[src/rtl/seg7_pkg.sv]
// Shared constants for the seven-segment scan block: glyph codes, segment
// patterns and the load handshake state encoding.
package seg7_pkg;

  localparam int CODE_W = 6;
  localparam int SEG_W  = 7;

  // Hex digits occupy codes 0-15 directly
  localparam logic [CODE_W-1:0] CODE_0     = 6'd0;
  localparam logic [CODE_W-1:0] CODE_1     = 6'd1;
  localparam logic [CODE_W-1:0] CODE_2     = 6'd2;
  localparam logic [CODE_W-1:0] CODE_3     = 6'd3;
  localparam logic [CODE_W-1:0] CODE_4     = 6'd4;
  localparam logic [CODE_W-1:0] CODE_5     = 6'd5;
  localparam logic [CODE_W-1:0] CODE_6     = 6'd6;
  localparam logic [CODE_W-1:0] CODE_7     = 6'd7;
  localparam logic [CODE_W-1:0] CODE_8     = 6'd8;
  localparam logic [CODE_W-1:0] CODE_9     = 6'd9;
  localparam logic [CODE_W-1:0] CODE_A     = 6'd10;
  localparam logic [CODE_W-1:0] CODE_B     = 6'd11;
  localparam logic [CODE_W-1:0] CODE_C     = 6'd12;
  localparam logic [CODE_W-1:0] CODE_D     = 6'd13;
  localparam logic [CODE_W-1:0] CODE_E     = 6'd14;
  localparam logic [CODE_W-1:0] CODE_F     = 6'd15;
  localparam logic [CODE_W-1:0] CODE_R     = 6'd16;
  localparam logic [CODE_W-1:0] CODE_L     = 6'd17;
  localparam logic [CODE_W-1:0] CODE_DASH  = 6'd18;
  localparam logic [CODE_W-1:0] CODE_Q     = 6'd19;
  localparam logic [CODE_W-1:0] CODE_S     = 6'd20;
  localparam logic [CODE_W-1:0] CODE_H     = 6'd21;
  localparam logic [CODE_W-1:0] CODE_T     = 6'd22;
  localparam logic [CODE_W-1:0] CODE_N     = 6'd23;
  localparam logic [CODE_W-1:0] CODE_U     = 6'd24;
  localparam logic [CODE_W-1:0] CODE_G     = 6'd25;
  localparam logic [CODE_W-1:0] CODE_RSVD0 = 6'd26;
  localparam logic [CODE_W-1:0] CODE_BLANK = 6'd63;

  // Segments are active-low, ordered gfedcba
  localparam logic [SEG_W-1:0] SEG_OFF = 7'b1111111;

  typedef enum logic {
    ST_IDLE    = 1'b0,
    ST_PENDING = 1'b1
  } load_state_t;

  function automatic logic code_is_reserved(input logic [CODE_W-1:0] code);
    return (code >= CODE_RSVD0);
  endfunction

endpackage

[src/rtl/seg7_glyph.sv]
// Combinational glyph decoder: 6-bit display code to active-low gfedcba.
// Reserved codes and anything unmapped decode to all segments off.
module seg7_glyph
  import seg7_pkg::*;
(
  input  logic [CODE_W-1:0] i_code,
  output logic [SEG_W-1:0]  o_seg
);

  always_comb begin
    o_seg = SEG_OFF;
    if (!code_is_reserved(i_code)) begin
      case (i_code)
        CODE_0:    o_seg = 7'b1000000;
        CODE_1:    o_seg = 7'b1111001;
        CODE_2:    o_seg = 7'b0100100;
        CODE_3:    o_seg = 7'b0110000;
        CODE_4:    o_seg = 7'b0011001;
        CODE_5:    o_seg = 7'b0010010;
        CODE_6:    o_seg = 7'b0000010;
        CODE_7:    o_seg = 7'b1111000;
        CODE_8:    o_seg = 7'b0000000;
        CODE_9:    o_seg = 7'b0010000;
        CODE_A:    o_seg = 7'b0001000;
        CODE_B:    o_seg = 7'b0000011;
        CODE_C:    o_seg = 7'b1000110;
        CODE_D:    o_seg = 7'b0100001;
        CODE_E:    o_seg = 7'b0000110;
        CODE_F:    o_seg = 7'b0001110;
        // Letters share hex shapes where the display cannot tell them apart
        CODE_R:    o_seg = 7'b0101111;
        CODE_L:    o_seg = 7'b1000111;
        CODE_DASH: o_seg = 7'b0111111;
        CODE_Q:    o_seg = 7'b0011000;
        CODE_S:    o_seg = 7'b0010010;
        CODE_H:    o_seg = 7'b0001001;
        CODE_T:    o_seg = 7'b0000111;
        CODE_N:    o_seg = 7'b0101011;
        CODE_U:    o_seg = 7'b1100011;
        CODE_G:    o_seg = 7'b0010000;
        default:   o_seg = SEG_OFF;
      endcase
    end
  end

endmodule

[src/rtl/seg7_scan.sv]
// Multi-digit seven-segment driver: frame load handshake with staging,
// frame-aligned commit, leading-zero blanking, blink and multiplexed scan.
module seg7_scan
  import seg7_pkg::*;
#(
  parameter int NUM_DIGITS = 6,
  parameter int SCAN_DIV   = 50000,
  parameter int BLINK_DIV  = 25000000
) (
  input  logic                         clk,
  input  logic                         reset_n,
  input  logic                         load_valid,
  output logic                         load_ready,
  input  logic [NUM_DIGITS*CODE_W-1:0] load_digits,
  input  logic [NUM_DIGITS-1:0]        load_blink,
  input  logic                         lz_suppress,
  output logic [NUM_DIGITS*SEG_W-1:0]  hex_par,
  output logic [SEG_W-1:0]             scan_seg,
  output logic [NUM_DIGITS-1:0]        scan_an
);

  localparam int IDX_W   = (NUM_DIGITS > 1) ? $clog2(NUM_DIGITS) : 1;
  localparam int PRESC_W = $clog2(SCAN_DIV);
  localparam int BLINK_W = $clog2(BLINK_DIV);

  localparam logic [IDX_W-1:0]   DIG_LAST   = IDX_W'(NUM_DIGITS - 1);
  localparam logic [PRESC_W-1:0] PRESC_LAST = PRESC_W'(SCAN_DIV - 1);
  localparam logic [BLINK_W-1:0] BLINK_LAST = BLINK_W'(BLINK_DIV - 1);

  load_state_t                   r_state;
  logic                          r_load_ready;
  logic [NUM_DIGITS*CODE_W-1:0]  r_stage_codes;
  logic [NUM_DIGITS-1:0]         r_stage_blink;
  logic [NUM_DIGITS*CODE_W-1:0]  r_disp_codes;
  logic [NUM_DIGITS-1:0]         r_disp_blink;

  logic [PRESC_W-1:0]            r_presc;
  logic [IDX_W-1:0]              r_scan_idx;
  logic [BLINK_W-1:0]            r_blink_cnt;
  logic                          r_blink_phase;

  logic [NUM_DIGITS*SEG_W-1:0]   r_hex_par;
  logic [SEG_W-1:0]              r_scan_seg;
  logic [NUM_DIGITS-1:0]         r_scan_an;

  logic                          w_tick;
  logic                          w_frame_tick;
  logic [NUM_DIGITS-1:0]         w_lz_blank;
  logic                          w_lz_run;
  logic [NUM_DIGITS*SEG_W-1:0]   w_hex_next;
  logic [SEG_W-1:0]              w_scan_seg_next;
  logic [NUM_DIGITS-1:0]         w_scan_an_next;

  assign w_tick       = (r_presc == PRESC_LAST);
  assign w_frame_tick = w_tick && (r_scan_idx == DIG_LAST);

  always_ff @(posedge clk or negedge reset_n) begin
    if (!reset_n) begin
      r_presc       <= '0;
      r_scan_idx    <= '0;
      r_blink_cnt   <= '0;
      r_blink_phase <= 1'b0;
    end else begin
      r_presc <= w_tick ? '0 : r_presc + 1'b1;
      if (w_tick) begin
        r_scan_idx <= (r_scan_idx == DIG_LAST) ? '0 : r_scan_idx + 1'b1;
      end
      if (r_blink_cnt == BLINK_LAST) begin
        r_blink_cnt   <= '0;
        r_blink_phase <= ~r_blink_phase;
      end else begin
        r_blink_cnt <= r_blink_cnt + 1'b1;
      end
    end
  end

  // Commit waits for a frame wrap so a new frame never tears mid-scan
  always_ff @(posedge clk or negedge reset_n) begin
    if (!reset_n) begin
      r_state       <= ST_IDLE;
      r_load_ready  <= 1'b0;
      r_stage_codes <= {NUM_DIGITS{CODE_BLANK}};
      r_stage_blink <= '0;
      r_disp_codes  <= {NUM_DIGITS{CODE_BLANK}};
      r_disp_blink  <= '0;
    end else begin
      case (r_state)
        ST_IDLE: begin
          r_load_ready <= 1'b1;
          if (load_valid && r_load_ready) begin
            r_stage_codes <= load_digits;
            r_stage_blink <= load_blink;
            r_load_ready  <= 1'b0;
            r_state       <= ST_PENDING;
          end
        end
        ST_PENDING: begin
          if (w_frame_tick) begin
            r_disp_codes <= r_stage_codes;
            r_disp_blink <= r_stage_blink;
            r_load_ready <= 1'b1;
            r_state      <= ST_IDLE;
          end
        end
        default: begin
          r_state      <= ST_IDLE;
          r_load_ready <= 1'b0;
        end
      endcase
    end
  end

  // Zero run is tracked from the most significant digit down; digit 0 is exempt
  always_comb begin
    w_lz_blank = '0;
    w_lz_run   = lz_suppress;
    for (int i = NUM_DIGITS - 1; i >= 1; i--) begin
      w_lz_run      = w_lz_run & (r_disp_codes[i*CODE_W +: CODE_W] == CODE_0);
      w_lz_blank[i] = w_lz_run;
    end
  end

  for (genvar gi = 0; gi < NUM_DIGITS; gi++) begin : g_digit
    logic [SEG_W-1:0] w_glyph;

    seg7_glyph u_glyph (
      .i_code (r_disp_codes[gi*CODE_W +: CODE_W]),
      .o_seg  (w_glyph)
    );

    assign w_hex_next[gi*SEG_W +: SEG_W] =
      (w_lz_blank[gi] | (r_disp_blink[gi] & r_blink_phase)) ? SEG_OFF : w_glyph;
    assign w_scan_an_next[gi] = (r_scan_idx != IDX_W'(gi));
  end

  always_comb begin
    w_scan_seg_next = SEG_OFF;
    for (int i = 0; i < NUM_DIGITS; i++) begin
      if (r_scan_idx == IDX_W'(i)) begin
        w_scan_seg_next = w_hex_next[i*SEG_W +: SEG_W];
      end
    end
  end

  // Scan select and scanned segments come from the same index, so they stay aligned
  always_ff @(posedge clk or negedge reset_n) begin
    if (!reset_n) begin
      r_hex_par  <= {NUM_DIGITS{SEG_OFF}};
      r_scan_seg <= SEG_OFF;
      r_scan_an  <= '1;
    end else begin
      r_hex_par  <= w_hex_next;
      r_scan_seg <= w_scan_seg_next;
      r_scan_an  <= w_scan_an_next;
    end
  end

  assign load_ready = r_load_ready;
  assign hex_par    = r_hex_par;
  assign scan_seg   = r_scan_seg;
  assign scan_an    = r_scan_an;

endmodule

[config.mk]
export PLATFORM = ihp-sg13g2
export DESIGN_NAME = seg7_scan
export DESIGN_NICKNAME = d
export VERILOG_FILES = /design/src/rtl/seg7_pkg.sv /design/src/rtl/seg7_glyph.sv /design/src/rtl/seg7_scan.sv
export SDC_FILE = /design/constraint.sdc
export NUM_CORES = 1
export LEC_CHECK = 0
export ABC_AREA = 1
export BUFFER_PORTS_ARGS = -buffer_cell sg13g2_buf_2
export CAP_MARGIN = 20
export CORE_AREA = 20 20 199 202
export DETAILED_ROUTE_END_ITERATION = 8
export DIE_AREA = 0 0 219 222
export PLACE_DENSITY = 0.82
export SYNTH_ARGS = -nofsm -noshare
export SYNTH_HDL_FRONTEND = slang
export SYNTH_SLANG_ARGS = --single-unit
[constraint.sdc]
create_clock -name clk -period 2.4 [get_ports clk]
set_input_delay 0.24 -clock clk [delete_from_list [all_inputs] [get_ports clk]]
set_output_delay 0.24 -clock clk [all_outputs]
set_load 0.02 [all_outputs]
[ihp-sg13g2_excerpts/config.mk]
# From ihp-sg13g2/config.mk (excerpt)
# A value set with ?= is a default, which the design's own settings replace.
export DONT_USE_CELLS += \
sg13g2_lgcp_1 \
sg13g2_sighold \
sg13g2_slgcp_1 \
sg13g2_dfrbp_2
export IO_PLACER_V ?= Metal2
export IO_PLACER_H ?= Metal3
export CORE_MARGIN ?= 17.5
export PLACE_DENSITY ?= 0.65
export MIN_ROUTING_LAYER    ?= Metal2
export MAX_ROUTING_LAYER    ?= Metal5
[ihp-sg13g2_excerpts/tech.lef]
# From ihp-sg13g2/lef/sg13g2_tech.lef (excerpt)
LAYER Metal2
  TYPE ROUTING ;
  DIRECTION VERTICAL ;
  PITCH 0.48 ;
  WIDTH 0.20 ;
END Metal2
LAYER Metal3
  TYPE ROUTING ;
  DIRECTION HORIZONTAL ;
  PITCH 0.42 ;
  WIDTH 0.20 ;
END Metal3
LAYER Metal4
  TYPE ROUTING ;
  DIRECTION VERTICAL ;
  PITCH 0.48 ;
  WIDTH 0.20 ;
END Metal4
LAYER Metal5
  TYPE ROUTING ;
  DIRECTION HORIZONTAL ;
  PITCH 0.42 ;
  WIDTH 0.20 ;
END Metal5
# From ihp-sg13g2/lef/sg13g2_stdcell.lef (excerpt)
SITE CoreSite
  CLASS CORE ;
  SIZE 0.48 BY 3.78 ;
END CoreSite
[ihp-sg13g2_excerpts/setRC.tcl]
# From ihp-sg13g2/setRC.tcl (excerpt)
# kohm/um and pF/um, for estimates until the routed wires are extracted.
set_layer_rc -layer Metal2 -resistance 2.53519E-03 -capacitance 1.69121E-04
set_layer_rc -layer Metal3 -resistance 1.54329E-03 -capacitance 1.82832E-04
set_layer_rc -layer Metal4 -resistance 6.31424E-04 -capacitance 1.66454E-04
set_layer_rc -layer Metal5 -resistance 6.84051E-04 -capacitance 8.57431E-05
set_wire_rc -signal -resistance 2.07259E-03 -capacitance 1.73072E-04
set_wire_rc -clock -resistance 2.48603E-03 -capacitance 1.44812E-04
[ihp-sg13g2_excerpts/cells.lib]
/* Excerpt of the cell library that the flow read, with its values unchanged. It holds, for a
   selection of cell families, the type with the most instances after synthesis of run 1. Some cells
   of the worst setup path after layout of run 1 are included. Some of that path's arcs have their
   delay table, in full. Further tables are examples, with their first few index points only.
   Everything else is left out. */
/* ihp-sg13g2/lib/sg13g2_stdcell_typ_1p20V_25C.lib */
library (sg13g2_stdcell_typ_1p20V_25C) {
  delay_model : table_lookup;
  capacitive_load_unit (1,pf);
  leakage_power_unit : "1pW";
  time_unit : "1ns";
  voltage_unit : "1V";
  nom_temperature : 25;
  nom_voltage : 1.2;
  operating_conditions (sg13g2_stdcell_typ_1p20V_25C) {
    process : 1;
    temperature : 25;
    voltage : 1.2;
  }
  lu_table_template (TIMING_DELAY_7x7ds1) {
    variable_1 : input_net_transition;
    variable_2 : total_output_net_capacitance;
  }
  power_lut_template (passive_POWER_7x1ds1) {
    variable_1 : input_transition_time;
  }
  cell (sg13g2_dfrbpq_1) {
    area : 48.9888;
    cell_leakage_power : 510.516;
    pin (Q) {
      direction : "output";
      function : "IQ";
    }
    pin (CLK) {
      direction : "input";
      capacitance : 0.00276968;
      rise_capacitance : 0.00296935;
      fall_capacitance : 0.00253673;
      internal_power () {
        rise_power (passive_POWER_7x1ds1) {
          index_1 ("0.0186, 0.0966");
          values ( \
            "0.0110468, 0.0106605" \
          );
        }
      }
    }
    pin (D) {
      direction : "input";
      capacitance : 0.00141962;
      rise_capacitance : 0.00140953;
      fall_capacitance : 0.00142972;
    }
    pin (RESET_B) {
      direction : "input";
      capacitance : 0.00508666;
      rise_capacitance : 0.00509659;
      fall_capacitance : 0.00507838;
    }
    ff (IQ,IQN) {
      clear : "RESET_B'";
      clocked_on : "CLK";
      next_state : "D";
    }
  }
  cell (sg13g2_inv_1) {
    area : 5.4432;
    cell_leakage_power : 63.0032;
    pin (Y) {
      direction : "output";
      function : "!(A)";
      timing () {
        related_pin : "A";
        timing_sense : negative_unate;
        timing_type : combinational;
        cell_rise (TIMING_DELAY_7x7ds1) {
          index_1 ("0.0186, 0.0966, 0.174, 0.3294, 0.6408, 1.263, 2.5074");
          index_2 ("0.001, 0.0234, 0.039, 0.0648, 0.108, 0.18, 0.3");
          values ( \
            "0.0205647, 0.0848969, 0.128137, 0.199515, 0.318905, 0.518173, 0.849492", \
            "0.0398334, 0.127379, 0.172342, 0.243951, 0.363448, 0.563548, 0.894211", \
            "0.0494593, 0.16103, 0.211237, 0.285953, 0.405855, 0.604919, 0.93662", \
            "0.06145, 0.213087, 0.276414, 0.363301, 0.491278, 0.693125, 1.02497", \
            "0.0755205, 0.288689, 0.374069, 0.487653, 0.64212, 0.86334, 1.20383", \
            "0.0904964, 0.386189, 0.508826, 0.663145, 0.869187, 1.1435, 1.52963", \
            "0.103076, 0.507299, 0.680755, 0.904929, 1.19043, 1.56201, 2.05537" \
          );
        }
      }
    }
    pin (A) {
      direction : "input";
      capacitance : 0.00286745;
      rise_capacitance : 0.0029192;
      fall_capacitance : 0.00281571;
    }
  }
  cell (sg13g2_nand2_1) {
    area : 7.2576;
    cell_leakage_power : 81.2456;
    pin (Y) {
      direction : "output";
      function : "!(A*B)";
    }
    pin (A) {
      direction : "input";
      capacitance : 0.00288593;
      rise_capacitance : 0.00292764;
      fall_capacitance : 0.00284422;
    }
    pin (B) {
      direction : "input";
      capacitance : 0.00297812;
      rise_capacitance : 0.00309603;
      fall_capacitance : 0.0028602;
    }
  }
  cell (sg13g2_nand3_1) {
    area : 9.072;
    pin (Y) {
      direction : "output";
      function : "!(A*B*C)";
      timing () {
        related_pin : "A";
        timing_sense : negative_unate;
        timing_type : combinational;
        cell_fall (TIMING_DELAY_7x7ds1) {
          index_1 ("0.0186, 0.0966, 0.174, 0.3294, 0.6408, 1.263, 2.5074");
          index_2 ("0.001, 0.0234, 0.039, 0.0648, 0.108, 0.18, 0.3");
          values ( \
            "0.0439296, 0.180243, 0.273306, 0.426913, 0.684112, 1.11264, 1.82685", \
            "0.0694206, 0.217081, 0.310674, 0.464647, 0.722055, 1.15111, 1.86538", \
            "0.0856332, 0.252329, 0.347774, 0.502035, 0.759518, 1.18809, 1.90242", \
            "0.108146, 0.311207, 0.416124, 0.575859, 0.834069, 1.2623, 1.97746", \
            "0.140848, 0.401689, 0.527262, 0.708536, 0.98259, 1.41476, 2.12781", \
            "0.187646, 0.531913, 0.692326, 0.915855, 1.23504, 1.70455, 2.43509", \
            "0.254861, 0.712685, 0.926169, 1.21319, 1.61689, 2.17871, 2.99382" \
          );
        }
      }
    }
    pin (A) {
      direction : "input";
      capacitance : 0.00287977;
      rise_capacitance : 0.00291574;
      fall_capacitance : 0.0028438;
    }
    pin (B) {
      direction : "input";
      capacitance : 0.00300949;
      rise_capacitance : 0.00311491;
      fall_capacitance : 0.00290407;
    }
    pin (C) {
      direction : "input";
      capacitance : 0.00297917;
      rise_capacitance : 0.00310025;
      fall_capacitance : 0.00285809;
    }
  }
  cell (sg13g2_nor2_1) {
    area : 7.2576;
    cell_leakage_power : 82.9235;
    pin (Y) {
      direction : "output";
      function : "!(A+B)";
      timing () {
        related_pin : "B";
        timing_sense : negative_unate;
        timing_type : combinational;
        cell_fall (TIMING_DELAY_7x7ds1) {
          index_1 ("0.0186, 0.0966, 0.174, 0.3294, 0.6408, 1.263, 2.5074");
          index_2 ("0.001, 0.0234, 0.039, 0.0648, 0.108, 0.18, 0.3");
          values ( \
            "0.0219387, 0.0737406, 0.108211, 0.165142, 0.260506, 0.419373, 0.68405", \
            "0.0431965, 0.119781, 0.157191, 0.215366, 0.310773, 0.469518, 0.734276", \
            "0.0545436, 0.154157, 0.198188, 0.261703, 0.359724, 0.518755, 0.783124", \
            "0.0688692, 0.205559, 0.262306, 0.339533, 0.449556, 0.615191, 0.880689", \
            "0.0873237, 0.280785, 0.358076, 0.459941, 0.597672, 0.790102, 1.0737", \
            "0.10902, 0.384406, 0.495475, 0.63532, 0.822689, 1.06863, 1.40788", \
            "0.131103, 0.515321, 0.67762, 0.882984, 1.14255, 1.48329, 1.92656" \
          );
        }
      }
    }
    pin (A) {
      direction : "input";
      capacitance : 0.00304068;
      rise_capacitance : 0.00301218;
      fall_capacitance : 0.00306918;
    }
    pin (B) {
      direction : "input";
      capacitance : 0.00291906;
      rise_capacitance : 0.00299277;
      fall_capacitance : 0.00284534;
    }
  }
  cell (sg13g2_o21ai_1) {
    area : 9.072;
    cell_leakage_power : 126.64;
    pin (Y) {
      direction : "output";
      function : "!((A1+A2)*B1)";
    }
    pin (A1) {
      direction : "input";
      capacitance : 0.00337155;
      rise_capacitance : 0.00346418;
      fall_capacitance : 0.00327892;
    }
    pin (A2) {
      direction : "input";
      capacitance : 0.0033406;
      rise_capacitance : 0.00352754;
      fall_capacitance : 0.00315366;
    }
    pin (B1) {
      direction : "input";
      capacitance : 0.00320963;
      rise_capacitance : 0.00329962;
      fall_capacitance : 0.00311964;
    }
  }
}
After elaboration in Yosys (flattened, before gate mapping) --
Memories as Yosys holds them, arrays and structs flattened. Cells that the tools add are included.
Storage, ports and cells: logic and storage cells 103, memories 6, bits in registers 186, output and inout port bits 56, bits of input ports 46, bits in read-only memories 1344
Memory list:
- (name not given) | words 32, width 7, rd ports 1, clocked after memory_dff 0, wr ports 0, RTL line seg7_glyph.sv:13 | case (i_code)
- (name not given) | words 32, width 7, rd ports 1, clocked after memory_dff 0, wr ports 0, RTL line seg7_glyph.sv:13
- (name not given) | words 32, width 7, rd ports 1, clocked after memory_dff 0, wr ports 0, RTL line seg7_glyph.sv:13
- (name not given) | words 32, width 7, rd ports 1, clocked after memory_dff 0, wr ports 0, RTL line seg7_glyph.sv:13
- (name not given) | words 32, width 7, rd ports 1, clocked after memory_dff 0, wr ports 0, RTL line seg7_glyph.sv:13
- (name not given) | words 32, width 7, rd ports 1, clocked after memory_dff 0, wr ports 0, RTL line seg7_glyph.sv:13
Operators by class: $add $sub $neg 3, eq/ne operators 13, bitwise operators 18, mux-type cells 33, reductions and logical operators 11, magnitude comparators 6
Operator list (number):
- $mux 7 | 24
- $ge 6x5->1 const B | 6
- $logic_not 6->1 | 5
- $add 25x1->25 const B | 1
- $eq 25x25->1 const B | 1
- $mux 25 | 1
- $add 16x1->16 const B | 1
- $eq 16x16->1 const B | 1
- $mux 16 | 1
- $and 1x1->1 | 11
- $eq 3x2->1 const B | 2
- $eq 3x3->1 const B | 2
- $ne 3x2->1 const B | 2
- $ne 3x3->1 const B | 2
- $or 1x1->1 | 5
- $mux 1 | 4
- $pmux 1 s2 | 2
- $reduce_and 2->1 | 2
- $add 3x1->3 const B | 1
- $eq 3x1->1 const B | 1
- $logic_not 3->1 | 1
- $mux 3 | 1
- $ne 3x1->1 const B | 1
- $reduce_bool 3->1 | 1
- 3 further kinds | 5

Depth between registers and ports, before layout --
Gate-level depths: netlist of run 1.
word-level depth 13, mapped depth 14, depth with buffers taken out 13

Hierarchy --
A second synthesis of run 1 with hierarchy kept.
Second synthesis, totals: cell total of the unflattened synthesis 1249, area, all modules 18160.3 µm²
By module, submodules not included:
- seg7_scan | area an instance 13751.3 µm², sequential area each 9111.9 µm², cells each 775, instances 1
- seg7_glyph at g_digit[1].u_glyph ... | area an instance 733.0 µm², sequential area each 0.0 µm², cells each 79, instances 5
- seg7_glyph at g_digit[0].u_glyph | area an instance 743.9 µm², sequential area each 0.0 µm², cells each 79, instances 1

Worst setup path after synthesis of run 1 --
OpenSTA, ideal clock, no wires.
path type register to register, from register r_blink_cnt[0], to register r_blink_cnt[23], buffers on the path 0, period minus slack after synthesis 1532 ps, required time 2277 ps, cell stages (with the launch flop) 9, library setup time 123 ps, path slack 868 ps, arrival time 1408 ps, cells stage by stage dfrbpq_1 > nand3_1 > nor3_2 > nand4_1 > nor3_2 > nand4_1 > nor3_2 > nand2_1 > xnor2_1
On the way: longest elaborated chain between the ends 2, elaborated cells on any way between the ends 3, classes of those cells 1 x add/sub; 1 x eq/ne; 1 x mux
RTL lines:
- start, declared | RTL line seg7_scan.sv:39 | logic [BLINK_W-1:0] r_blink_cnt;
- start signal, assigned | RTL line seg7_scan.sv:72 | r_blink_cnt <= r_blink_cnt + 1'b1;
- $add 25x1->25 or $eq 25x25->1 (tied branches) | RTL line seg7_scan.sv:72, seg7_scan.sv:68
- $mux 25 * | RTL line seg7_scan.sv:68 | if (r_blink_cnt == BLINK_LAST) begin
Every way passes the cells marked *; elsewhere a longest branch is shown, timed or not. A chain may end at the register's enable or synchronous reset.

Final worst setup path of run 1 --
from register r_disp_codes[34], to register r_scan_seg[6], in the netlist scan_seg[6]
On the way: longest elaborated chain between the ends 13, elaborated cells on any way between the ends 25, classes of those cells 1 x order compare; 12 x mux; 10 x bitwise; 1 x reduce/logical; 1 x memory
RTL lines:
- start, declared | RTL line seg7_scan.sv:34 | logic [NUM_DIGITS*CODE_W-1:0] r_disp_codes;
- start signal, assigned | RTL line seg7_scan.sv:84 | r_disp_codes <= {NUM_DIGITS{CODE_BLANK}};
- start signal, assigned | RTL line seg7_scan.sv:99 | r_disp_codes <= r_stage_codes;
- $logic_not 6->1 | RTL line seg7_scan.sv:118 | w_lz_run = w_lz_run & (r_disp_codes[i*CODE_W +: CODE_W] == CODE_0);
- $and 1x1->1 (5 in series) | RTL line seg7_scan.sv:118
- $or 1x1->1 | RTL line seg7_scan.sv:132 | (w_lz_blank[gi] | (r_disp_blink[gi] & r_blink_phase)) ? SEG_OFF : w_glyph;
- $mux 7 | RTL line seg7_scan.sv:132
- $mux 7 (4 in series) | RTL line seg7_scan.sv:139 | if (r_scan_idx == IDX_W'(i)) begin
- $mux 7 * | RTL line seg7_scan.sv:139
- end signal, assigned | RTL line seg7_scan.sv:153 | r_scan_seg <= w_scan_seg_next;
- end, declared | RTL line seg7_scan.sv:43 | logic [SEG_W-1:0] r_scan_seg;
Marked as above.

Cells and area after synthesis of run 1, for the excerpt's cell types --
Cells by type:
- dfrbpq_1 | number 186, area 9111.9 µm²
- inv_1 | number 184, area 1001.5 µm²
- nand2_1 | number 157, area 1139.4 µm²
- o21ai_1 | number 113, area 1025.1 µm²
- nor2_1 | number 110, area 798.3 µm²
- nand3_1 | number 43, area 390.1 µm²
- types not in the excerpt (23) | number 321, area 3485.1 µm²
- total | number 1114, area 16951.6 µm²

Worst setup path after layout of run 1, arc by arc --
Extracted parasitics: loads include the wires, and delays are computed at the effective capacitance, not at the whole load.
Launch: path type register to register, clock arrival at the launching flip-flop 0.3681 ns
Arcs:
- dfrbpq_1 | pins CLK to Q, edges rise to rise, input wire delay 0.0000 ns, input transition 0.0258 ns, load 0.0289 pF, cell delay 0.2401 ns, output arrival 0.6082 ns
- nand2_1 | pins B to Y, edges rise to fall, input wire delay 0.0005 ns, input transition 0.1230 ns, load 0.0078 pF, cell delay 0.0981 ns, output arrival 0.7069 ns
- inv_1 | pins A to Y, edges fall to rise, input wire delay 0.0001 ns, input transition 0.0646 ns, load 0.0266 pF, cell delay 0.1190 ns, output arrival 0.8259 ns
- nand4_1 | pins D to Y, edges rise to fall, input wire delay 0.0002 ns, input transition 0.1164 ns, load 0.0103 pF, cell delay 0.1892 ns, output arrival 1.0154 ns
- nor2_1 | pins B to Y, edges fall to rise, input wire delay 0.0002 ns, input transition 0.1494 ns, load 0.0075 pF, cell delay 0.1127 ns, output arrival 1.1283 ns
- nand3_1 | pins A to Y, edges rise to fall, input wire delay 0.0000 ns, input transition 0.1001 ns, load 0.0176 pF, cell delay 0.1804 ns, output arrival 1.3087 ns
- nand2b_1 | pins A_N to Y, edges fall to fall, input wire delay 0.0004 ns, input transition 0.1712 ns, load 0.0100 pF, cell delay 0.1529 ns, output arrival 1.4619 ns
- o21ai_1 | pins A2 to Y, edges fall to rise, input wire delay 0.0002 ns, input transition 0.0846 ns, load 0.0363 pF, cell delay 0.3352 ns, output arrival 1.7973 ns
- nor2_1 | pins B to Y, edges rise to fall, input wire delay 0.0003 ns, input transition 0.3792 ns, load 0.0065 pF, cell delay 0.1075 ns, output arrival 1.9051 ns
- a22oi_1 | pins B2 to Y, edges fall to rise, input wire delay 0.0001 ns, input transition 0.0820 ns, load 0.0110 pF, cell delay 0.1335 ns, output arrival 2.0387 ns
- a21oi_1 | pins A2 to Y, edges rise to fall, input wire delay 0.0002 ns, input transition 0.1393 ns, load 0.0075 pF, cell delay 0.1151 ns, output arrival 2.1540 ns
End of the path: arrival time 2.1541 ns, required time 2.6354 ns, path slack 0.4812 ns

==> flow_summary.toml, run 1 <==
[outcome]
status = "complete, but fails checks"
violations = "max-fanout violations"

[layout]
antenna_cells = 0
nNetsFinal = 1363
drive_above_1_share_pct = 12.3
fill_cells = 1572
syn_to_final_growth_pct = 18.3

[detailed_routing]
avgRoutedWirePerCell_um = 25.1
remaining_drc_errors = 0
metal2_length_um = 17000
via_per_inst = 6.15
dr_wl_metal4_um = 1140
finalWirelength_um = 33100
drtIter0Drc = 499
wl_metal3_um = 14900
drtAntennaViolNets = 0
vias = 8126
firstDrtPassIters = 4

[timing]
fin_crit_sh_pct = 79.9
min_period_ps = 1920
relSlewSlack_pct = 74.1
hold_viol = 0
drv_slew = 0
clock_skew_ps = 8.88
timing.fmax_mhz = 521
setup_viol_count_final = 0
final.setup.tns_ps = 0
tightestPinTransition_ps = 649
drv_fanout = 1
rsz0062_at_grt = "false"

[logic_synthesis]
yosysSeqAreaShare_pct = 53.8
avgSynthCellArea_um2 = 15.2
synth_area_um2 = 17000
ys_top_cells_by_area = "dfrbpq_1, nand2_1, o21ai_1"
yosysUniqueCellTypes = 29
synth.net_count = 1160
yosys.area.top_type = "dfrbpq_1"
syn_inst = 1114
ys_ff_latch = 186
synth_top_area_share_pct = 53.8
synth_top_flop_cell = "dfrbpq_1"
synth_warnings = 1

[critical_path]
endpoint_kind = "flip-flop"
max_stage_delay_ps = 340
critPathLaunchType = "flip-flop"
path_cells = "nand2_1 > inv_1 > nand4_1 > nor2_1 > nand3_1 > nand2b_1 > o21ai_1 > nor2_1 > a22oi_1 > a21oi_1"
crit_arrival_ps = 2150
cp_slowest_cell = "o21ai_1"
crit_path_frequent_cell = "nor2_1"
required_ps = 2640
worst-path-max-fanout = 8
crit_type = "reg2reg"
reg2reg_setup_slack_ps = 480

[clock_network]
cts_root_buffer = "buf_8"
clock_latency_ps = 370
cts_tree = "built"
cts_resized = 0
clkTransAtPathRegs_ps = 30
cts_max_level = 5
clockBufferDepth = 3
cts.sink_count = 186
cts_buffers = 49

[floorplan]
io_pins = 102
num_tap_cells = 0
die_area_um2 = 48600
start_util_pct = 53.4
num_rows = 47
die_w_um = 219
core_um2 = 31700
die_height_um = 222

[power]
switching_share_pct = 14.1
finalPower_uw = 7210
power_frac_seq_pct = 57.7
clock_power_share_pct = 40.8
comb_power_share_pct = 1.5
switchingPower_uw = 1010
internal-power_uw = 6200
powerDensity_nw_per_um2 = 360
p_leak_uw = 0.858
irDropWorstVdd_uv = 7730

[place]
hpwlAfterDp_um = 25100
gp_congestion = 0.529
portBuffers = 101

[global_route]
grt_max_degree = 17
antenna_found_initial = 0
overflow = 0
grt.total_usage_pct = 9.10
first_global_vias = 8082
grt_pass1_wl_um = 52200

[hold_path]
min_path_type = "in2reg"

[flow_run]
max_cap_violations = 0
[worst paths after layout]
| path | from | endpoint | cells after the start |
|---|---|---|---|
| max in group asynchronous | reset_n | hex_par[30] | 5 |
| max | r_disp_codes[34] | scan_seg[6] | 10 |
| min in group asynchronous | reset_n | r_blink_cnt[20] | 2 |
| max reg2reg | r_disp_codes[34] | scan_seg[6] | 10 |
| min reg2reg | r_presc[1] | r_presc[1] | 1 |
| min | load_digits[32] | r_stage_codes[32] | 2 |
[sequential cells by signal, summed over array words and instances, names as in the netlist]
signal,count
hex_par,42
r_disp_codes,36
r_stage_codes,36
r_blink_cnt,25
r_presc,16
scan_seg,7
r_disp_blink,6
r_stage_blink,6
scan_an,6
r_scan_idx,3
load_ready,1
r_blink_phase,1
r_state,1
[layer usage]
| layer | up-vias | GRT usage [%] | share of wire, % |
|---|---|---|---|
| Metal5 | - | 0 | 0.027 |
| Metal4 | 2 | 0.460 | 3.5 |
| Metal1 | 4170 | - | - |
| Metal3 | 218 | 14.4 | 45 |
| Metal2 | 3736 | 22.6 | 51 |
[synth_stat cells, types with 6 or more instances]
master    count
buf_1        52
nor2b_1      17
o21ai_1     113
nand4_1      15
a221oi_1     12
nand2b_1      8
xnor2_1      16
a22oi_1      10
a21oi_1      83
nor2_1      110
mux2_1       37
dfrbpq_1    186
inv_1       184
nand3_1      43
nand2_1     157
xor2_1        6
nor3_1       37
[cell usage in the layout, fill, tap and decap left out, drive strengths merged]
cell / synthesis / routed
xor2: 6 / 6
xnor2: 16 / 16
mux2: 37 / 37
nor2b: 18 / 18
and3: 3 / 3
a21oi: 83 / 83
a21o: 4 / 4
o21ai: 113 / 113
nand2b: 8 / 8
and2: 2 / 2
dlygate4sd3: 0 / 28
nand4: 15 / 15
nand3: 43 / 43
nor4: 7 / 7
a221oi: 12 / 12
nor2: 111 / 111
nand3b: 4 / 4
a22oi: 10 / 10
dfrbpq: 186 / 186
inv: 185 / 191
buf: 53 / 226
nand2: 158 / 158
nor3: 40 / 40
[logic make-up (layout without fill, tap and decap cells)]
group | count (synthesis) | after routing | share of synthesized area [%]
DFF | 186 | 186 | 53.8
and+or+nand+nor | 409 | 409 | 19.7
muxes | 37 | 37 | 3.96
xor gates and xnor gates | 22 | 22 | 1.88
AOI/OAI and AO/OA | 222 | 222 | 12.5
buffers and inverters | 238 | 445 | 8.23
[timing repair]
| action | CTS | global route |
|---|---|---|
| setup endpoints to repair | 0 | 0 |
| setup buffers | 0 | 0 |
| hold buffers | 23 | 5 |
| hold endpoints to repair | 23 | 5 |
[power by group through the flow]
stage	clock network (uW)	registers (uW)	logic, uW
2_1_floorplan	0	4200	0.0943
4_1_cts	2960	4160	102
6_report	2940	4160	106
3_3_place_gp	0	4200	76.8
5_1_grt	3100	4160	115
3_5_place_dp	0	4200	78.3
[critical path, delay by kind of cell, from the launching register on]
kind / cells / cell delay (ps)
buffers and inverters: 1 / 120
DFF: 1 / 240
AOI/OAI and AO/OA: 3 / 590
and+or+nand+nor: 6 / 840
[stage by stage]
stage / utilization [%] / setup slack [ps] / hold slack [ps] / area, um2 / instances
after global placement: 56.9 / 646 / 258 / 18100 / 1238
after global routing: 63.2 / 248 / 0.461 / 20000 / 1321
after CTS: 62.9 / 496 / 0.989 / 20000 / 1316
after detailed placement: 56.9 / 540 / 269 / 18100 / 1238
final: 63.2 / 481 / 17.5 / 20000 / 1321
after floorplan: - / 868 / 248 / 17000 / 1114
[layout make-up]
cell class	instances	area (um2)	area share [%]
Sequential cell	186	9110	45.5
Multi-Input combinational cell	690	6440	32.1
Timing Repair Buffer	205	1950	9.70
Clock buffer	49	1500	7.50
Inverter	185	1010	5.03
Clock inverter	6	32.7	0.163
No activity file was read; power rests on OpenSTA's default activity.
==> run 2: changes to the inputs <==
Clock period 2.4 ns to 1.8 ns, I/O delays scaled along.
==> run 2 against run 1 <==
  * The flow still finishes with violations (max-fanout violations)
  * Via count is 3.7% higher
  * Combinational power rose by 53%
  * Count of clock-buffer cells in the layout unchanged
  * Non-clock buffer count is 49 higher
  * First-iteration DRC count fell by 4.2%
==> flow_summary.toml, run 2 (synthesized netlist as in run 1, its figures left out) <==
[critical_path]
critPathLaunchType = "flip-flop"
worst-path-max-fanout = 4
critPathTopFamily = "simple AND/OR/NAND/NOR gates"
path_cells = "nand2_1 > nor2b_2 > nand2_2 > nor2_2 > nand3_1 > nor2_2 > and2_1 > nand2_2 > nor4_2 > nand3_1 > buf_1 > nand2_1 > nor2_1"
crit_buf_inv = 1
cp_slowest_cell = "dfrbpq_1"
cp-startpoint = "r_presc[0]"
crit_type = "reg2reg"
crit-reg2reg-launch = "r_presc[0]"
endpoint_kind = "flip-flop"
max_stage_delay_ps = 200
required_ps = 2060
crit_arrival_ps = 1930

[floorplan]
core_um2 = 31700
num_tap_cells = 0
start_util_pct = 53.4
die_w_um = 219
die_area_um2 = 48600
die_height_um = 222
num_rows = 47
io_pins = 102

[timing]
tightestPinTransition_ps = 497
drv_slew = 0
fin_crit_sh_pct = 92.7
min_period_ps = 1670
hold_viol = 0
worst_hold_slack_ps = 54.9
setup_viol_count_final = 0
clock_skew_ps = 18.5
drv_fanout = 1
timing.fmax_mhz = 600
relSlewSlack_pct = 80.2

[layout]
final_common_cell = "inv_1"
fill_cells = 1503
final_cell_mix = "inv_1, dfrbpq_1, nand2_1, o21ai_1, nor2_1"
syn_to_final_growth_pct = 21.4
nNetsFinal = 1412
final_area_um2 = 20600
drive_above_1_share_pct = 12.8
antenna_cells = 0
final_util_pct = 64.9
largest_register_ffs = 42

[power]
comb_power_share_pct = 1.7
switchingPower_uw = 1350
irDropWorstVdd_uv = 13200
powerDensity_nw_per_um2 = 468
p_leak_uw = 0.839
switching_share_pct = 14.0
clock_power_share_pct = 40.7
power_frac_seq_pct = 57.6
internal-power_uw = 8280

[global_route]
first_global_vias = 8252
grt_use_metal4_pct = 0.424
top_usage_layer = "Metal2"
overflow = 0
grtUsagemetal3_pct = 14.5
grt_max_degree = 17
antenna_found_initial = 0
grt.total_usage_pct = 9.23
use_metal2_pct = 23.0
grt_pass1_wl_um = 52600

[clock_network]
clock_latency_ps = 380
cts.sink_count = 186
cts_max_level = 5
clockBufferDepth = 3
cts_root_buffer = "buf_8"
cts_tree = "built"
cts_buffers = 49
clkTransAtPathRegs_ps = 30

[flow_run]
max_cap_violations = 0

[place]
portBuffers = 101
dpl_cell_area_um2 = 18200
hpwlAfterDp_um = 25500
gp_congestion = 0.544

[detailed_routing]
firstDrtPassIters = 5
finalWirelength_um = 33900
drtAntennaViolNets = 0
avgRoutedWirePerCell_um = 24.7
via_per_inst = 6.15
drtIter0Drc = 478
remaining_drc_errors = 0
vias = 8424

[outcome]
violations = "max-fanout violations"
status = "complete, but fails checks"

[hold_path]
min_path_type = "in2async"
## run 2: area by class of cell
type	instances	area, um2	share of cell area [%]
clock buffer	49	1500	7.31
clock inverter	6	32.7	0.159
inverter	185	1010	4.90
multi-input combinational	690	6470	31.4
sequential	186	9120	44.3
timing repair buffer	254	2450	11.9
## run 2: worst paths after layout
check	endpoint	slack [ps]	depth (start not counted)
min	r_disp_codes[12]	50	1
max in group asynchronous	hex_par[10]	1130	4
min in group clk	r_presc[0]	270	1
min reg2reg	r_presc[0]	270	1
max reg2reg	r_presc[14]	130	13
max	r_presc[14]	130	13
## run 2: timing repair
| item | 4_1_cts | 5_1_grt |
|---|---|---|
| setup buffers | 0 | 14 |
| setup endpoints to repair | 0 | 17 |
| hold endpoints to repair | 42 | 0 |
| hold buffers | 42 | 0 |
| gates resized for setup | 0 | 11 |
## run 2: power by group through the flow
stage | logic, uW | clock network [uW] | registers, uW
2_1_floorplan | 0.0943 | 0 | 5600
3_5_place_dp | 106 | 0 | 5590
6_report | 162 | 3920 | 5550
4_1_cts | 163 | 3950 | 5550
5_1_grt | 174 | 4120 | 5540
3_3_place_gp | 104 | 0 | 5590
## run 2: through the flow
stage               TNS (ps)  instances  worst slack (ps)  total power (uW)
floorplan                  0       1114               268              5600
global placement           0       1259               158              5700
detailed placement         0       1259              52.3              5700
CTS                        0       1356              24.1              9660
global route           -82.9       1370             -32.0              9840
finish                     0       1370               132              9630
## run 2: layer usage
layer   routed length, um  part of all wire (%)
Metal2              17000                    50
Metal3              14900                    44
Metal4               1900                   5.6
Metal5                117                  0.35
==> run 3: changes to the inputs <==
Settings changed: ABC_AREA 1 to not set, CORE_AREA 20 20 199 202 to 20 20 256 212, DIE_AREA 0 0 219 222 to 0 0 276 232, PLACE_DENSITY 0.82 to 0.66.
==> run 3 against run 2 <==
  * The run still ends with max-fanout violations unresolved
  * Clock skew fell by 14 ps
  * Largest cell class unchanged
  * Count of clock-buffer cells in the layout did not move
  * Die area rose by 32%
  * Core utilization fell by 18 points
  * Via count fell by 3.8%
  * Sequential share of layout area fell by 1.1 points
  * Combinational power barely moved
  * Critical path depth fell by 6
  * Sequential power barely moved
==> flow_summary.toml, run 3 <==
[place]
gp_congestion = 0.513
numPlacedInstances = 1222
hpwlAfterDp_um = 27300
pre_cts_ws_ps = 102
portBuffers = 101
dpl_cell_area_um2 = 18800

[power]
powerDensity_nw_per_um2 = 458
power_frac_seq_pct = 57.7
p_leak_uw = 1.60
irDropWorstVdd_uv = 8200
comb_power_share_pct = 1.7
internal-power_uw = 8300
clock_power_share_pct = 40.6
switching_share_pct = 13.9
switchingPower_uw = 1340

[logic_synthesis]
synth_area_um2 = 17600
ys_ff_latch = 186
synth.most_common_cell = "dfrbpq_1"
synth.net_count = 1126
synth_warnings = 1
yosys.area.top_type = "dfrbpq_1"
avgSynthCellArea_um2 = 16.3
synth_top_area_share_pct = 51.7
synth_top_flop_cell = "dfrbpq_1"
yosysSeqAreaShare_pct = 51.7
yosys-top-cells-count = "dfrbpq_1, o21ai_1, nand2_1"
ys_top_cells_by_area = "dfrbpq_1, mux2_1, o21ai_1"
yosysUniqueCellTypes = 31
syn_inst = 1080

[clock_network]
cts_tree = "built"
cts_buffers = 49
clockBufferDepth = 3
cts_root_buffer = "buf_8"
cts.sink_count = 186
clock_latency_ps = 370
cts_max_level = 5
clkTransAtPathRegs_ps = 30

[detailed_routing]
drtIter0Drc = 363
via_per_inst = 6.13
finalWirelength_um = 35100
drtAntennaViolNets = 0
vias = 8100
avgRoutedWirePerCell_um = 26.6
firstDrtPassIters = 5
remaining_drc_errors = 0

[timing]
setup_viol_count_final = 0
setup_ws_ps = 180
relSlewSlack_pct = 83.7
min_period_ps = 1620
final.setup.tns_ps = 0
timing.fmax_mhz = 617
hold_viol = 0
fin_crit_sh_pct = 90.0
rsz0062_at_grt = "false"
tightestPinTransition_ps = 408
clock_skew_ps = 4.45
drv_slew = 0
drv_fanout = 1

[layout]
syn_to_final_growth_pct = 19.5
final_cell_mix = "dfrbpq_1, buf_1, o21ai_1, buf_2, nand2_1"
final_area_um2 = 21100
nNetsFinal = 1364
final_common_cell = "dfrbpq_1"
final_util_pct = 47.3
antenna_cells = 0
largest_register_ffs = 42
drive_above_1_share_pct = 12.5
instances_no_fill = 1322
fill_cells = 2570

[global_route]
grt_max_degree = 17
antenna_found_initial = 0
grt_pass1_wl_um = 54400
first_global_vias = 8387
overflow = 0
grt.total_usage_pct = 7.13

[hold_path]
min_path_type = "in2async"

[critical_path]
crit_buf_inv = 0
required_ps = 2050
endpoint_kind = "flip-flop"
critPathTopFamily = "simple AND/OR/NAND/NOR gates"
crit_type = "reg2reg"
max_stage_delay_ps = 320
crit_arrival_ps = 1870
cp_slowest_cell = "nor4_2"
path_cells = "nand4_1 > nor4_2 > nand3_1 > nand2_2 > or3_1 > and4_1 > a22oi_1"
worst-path-max-fanout = 7
critPathLaunchType = "flip-flop"

[flow_run]
max_cap_violations = 0

[floorplan]
num_tap_cells = 0
die_height_um = 232
die_w_um = 276
core_um2 = 44500
die_area_um2 = 64000
num_rows = 50
start_util_pct = 39.6
io_pins = 102

[outcome]
violations = "max-fanout violations"
status = "complete, but fails checks"
==> run 3: per-layer routing <==
| metal | global-route usage (%) | vias up | wire (um) |
|---|---|---|---|
| Metal2 | 16.4 | 3674 | 17600 |
| Metal3 | 12.3 | 160 | 16500 |
| Metal4 | 0.248 | 2 | 967 |
| Metal5 | 0 | - | 12 |
| Metal1 | - | 4264 | - |
==> run 3: kinds of logic after synthesis <==
kind of cell	Yosys count	share of synthesized area (%)
buf+inv	177	6.76
flops	186	51.7
compound gates	218	12.4
simple gates	396	19.5
xor+xnor	45	3.70
mux	58	5.97
==> run 3: worst register-to-register path, stage by stage (launching register included) <==
cell,delay [ps]
dfrbpq_1,230
nand4_1,210
nor4_2,320
nand3_1,260
nand2_2,130
or3_1,120
and4_1,160
a22oi_1,60
==> run 3: power groups by stage <==
| stage | clock network (uW) | logic (uW) | registers, uW |
|---|---|---|---|
| 6_report | 3920 | 162 | 5570 |
| 3_5_place_dp | 0 | 108 | 5620 |
| 3_3_place_gp | 0 | 107 | 5620 |
| 2_1_floorplan | 0 | 0.106 | 5620 |
| 4_1_cts | 3960 | 165 | 5570 |
| 5_1_grt | 4140 | 176 | 5560 |
==> run 3: repair_timing <==
item | in CTS | in global routing
endpoints found under the hold margin | 42 | 0
resized for setup | 0 | 0
setup buffers | 0 | 3
hold buffers | 42 | 0
endpoints found under the setup margin | 0 | 6
==> run 3: per-stage QoR <==
| stage | hold slack [ps] | power, uW |
|---|---|---|
| finish | 66.9 | 9650 |
| global placement | 272 | 5720 |
| floorplan | 259 | 5620 |
| CTS | 58.9 | 9690 |
| detailed placement | 273 | 5730 |
| global route | 54.6 | 9880 |
==> run 3: final cells by class <==
class	count	area (um2)	share of cell area (%)
inverter	90	490	2.33
timing repair buffer	274	2600	12.3
sequential	186	9110	43.2
multi-input combinational	717	7330	34.8
clock inverter	6	32.7	0.155
clock buffer	49	1500	7.14
==> run 3: final timing paths <==
path | start | end | slack (ps) | cells after the start
min reg2reg | r_blink_cnt[3] | r_blink_cnt[3] | 280 | 1
min | reset_n | r_disp_codes[29] | 70 | 1
max in group asynchronous | reset_n | scan_seg[0] | 1110 | 4
max | r_disp_codes[23] | scan_seg[6] | 180 | 7
min in group clk | load_valid | r_stage_codes[0] | 160 | 3
max reg2reg | r_disp_codes[23] | scan_seg[6] | 180 | 7
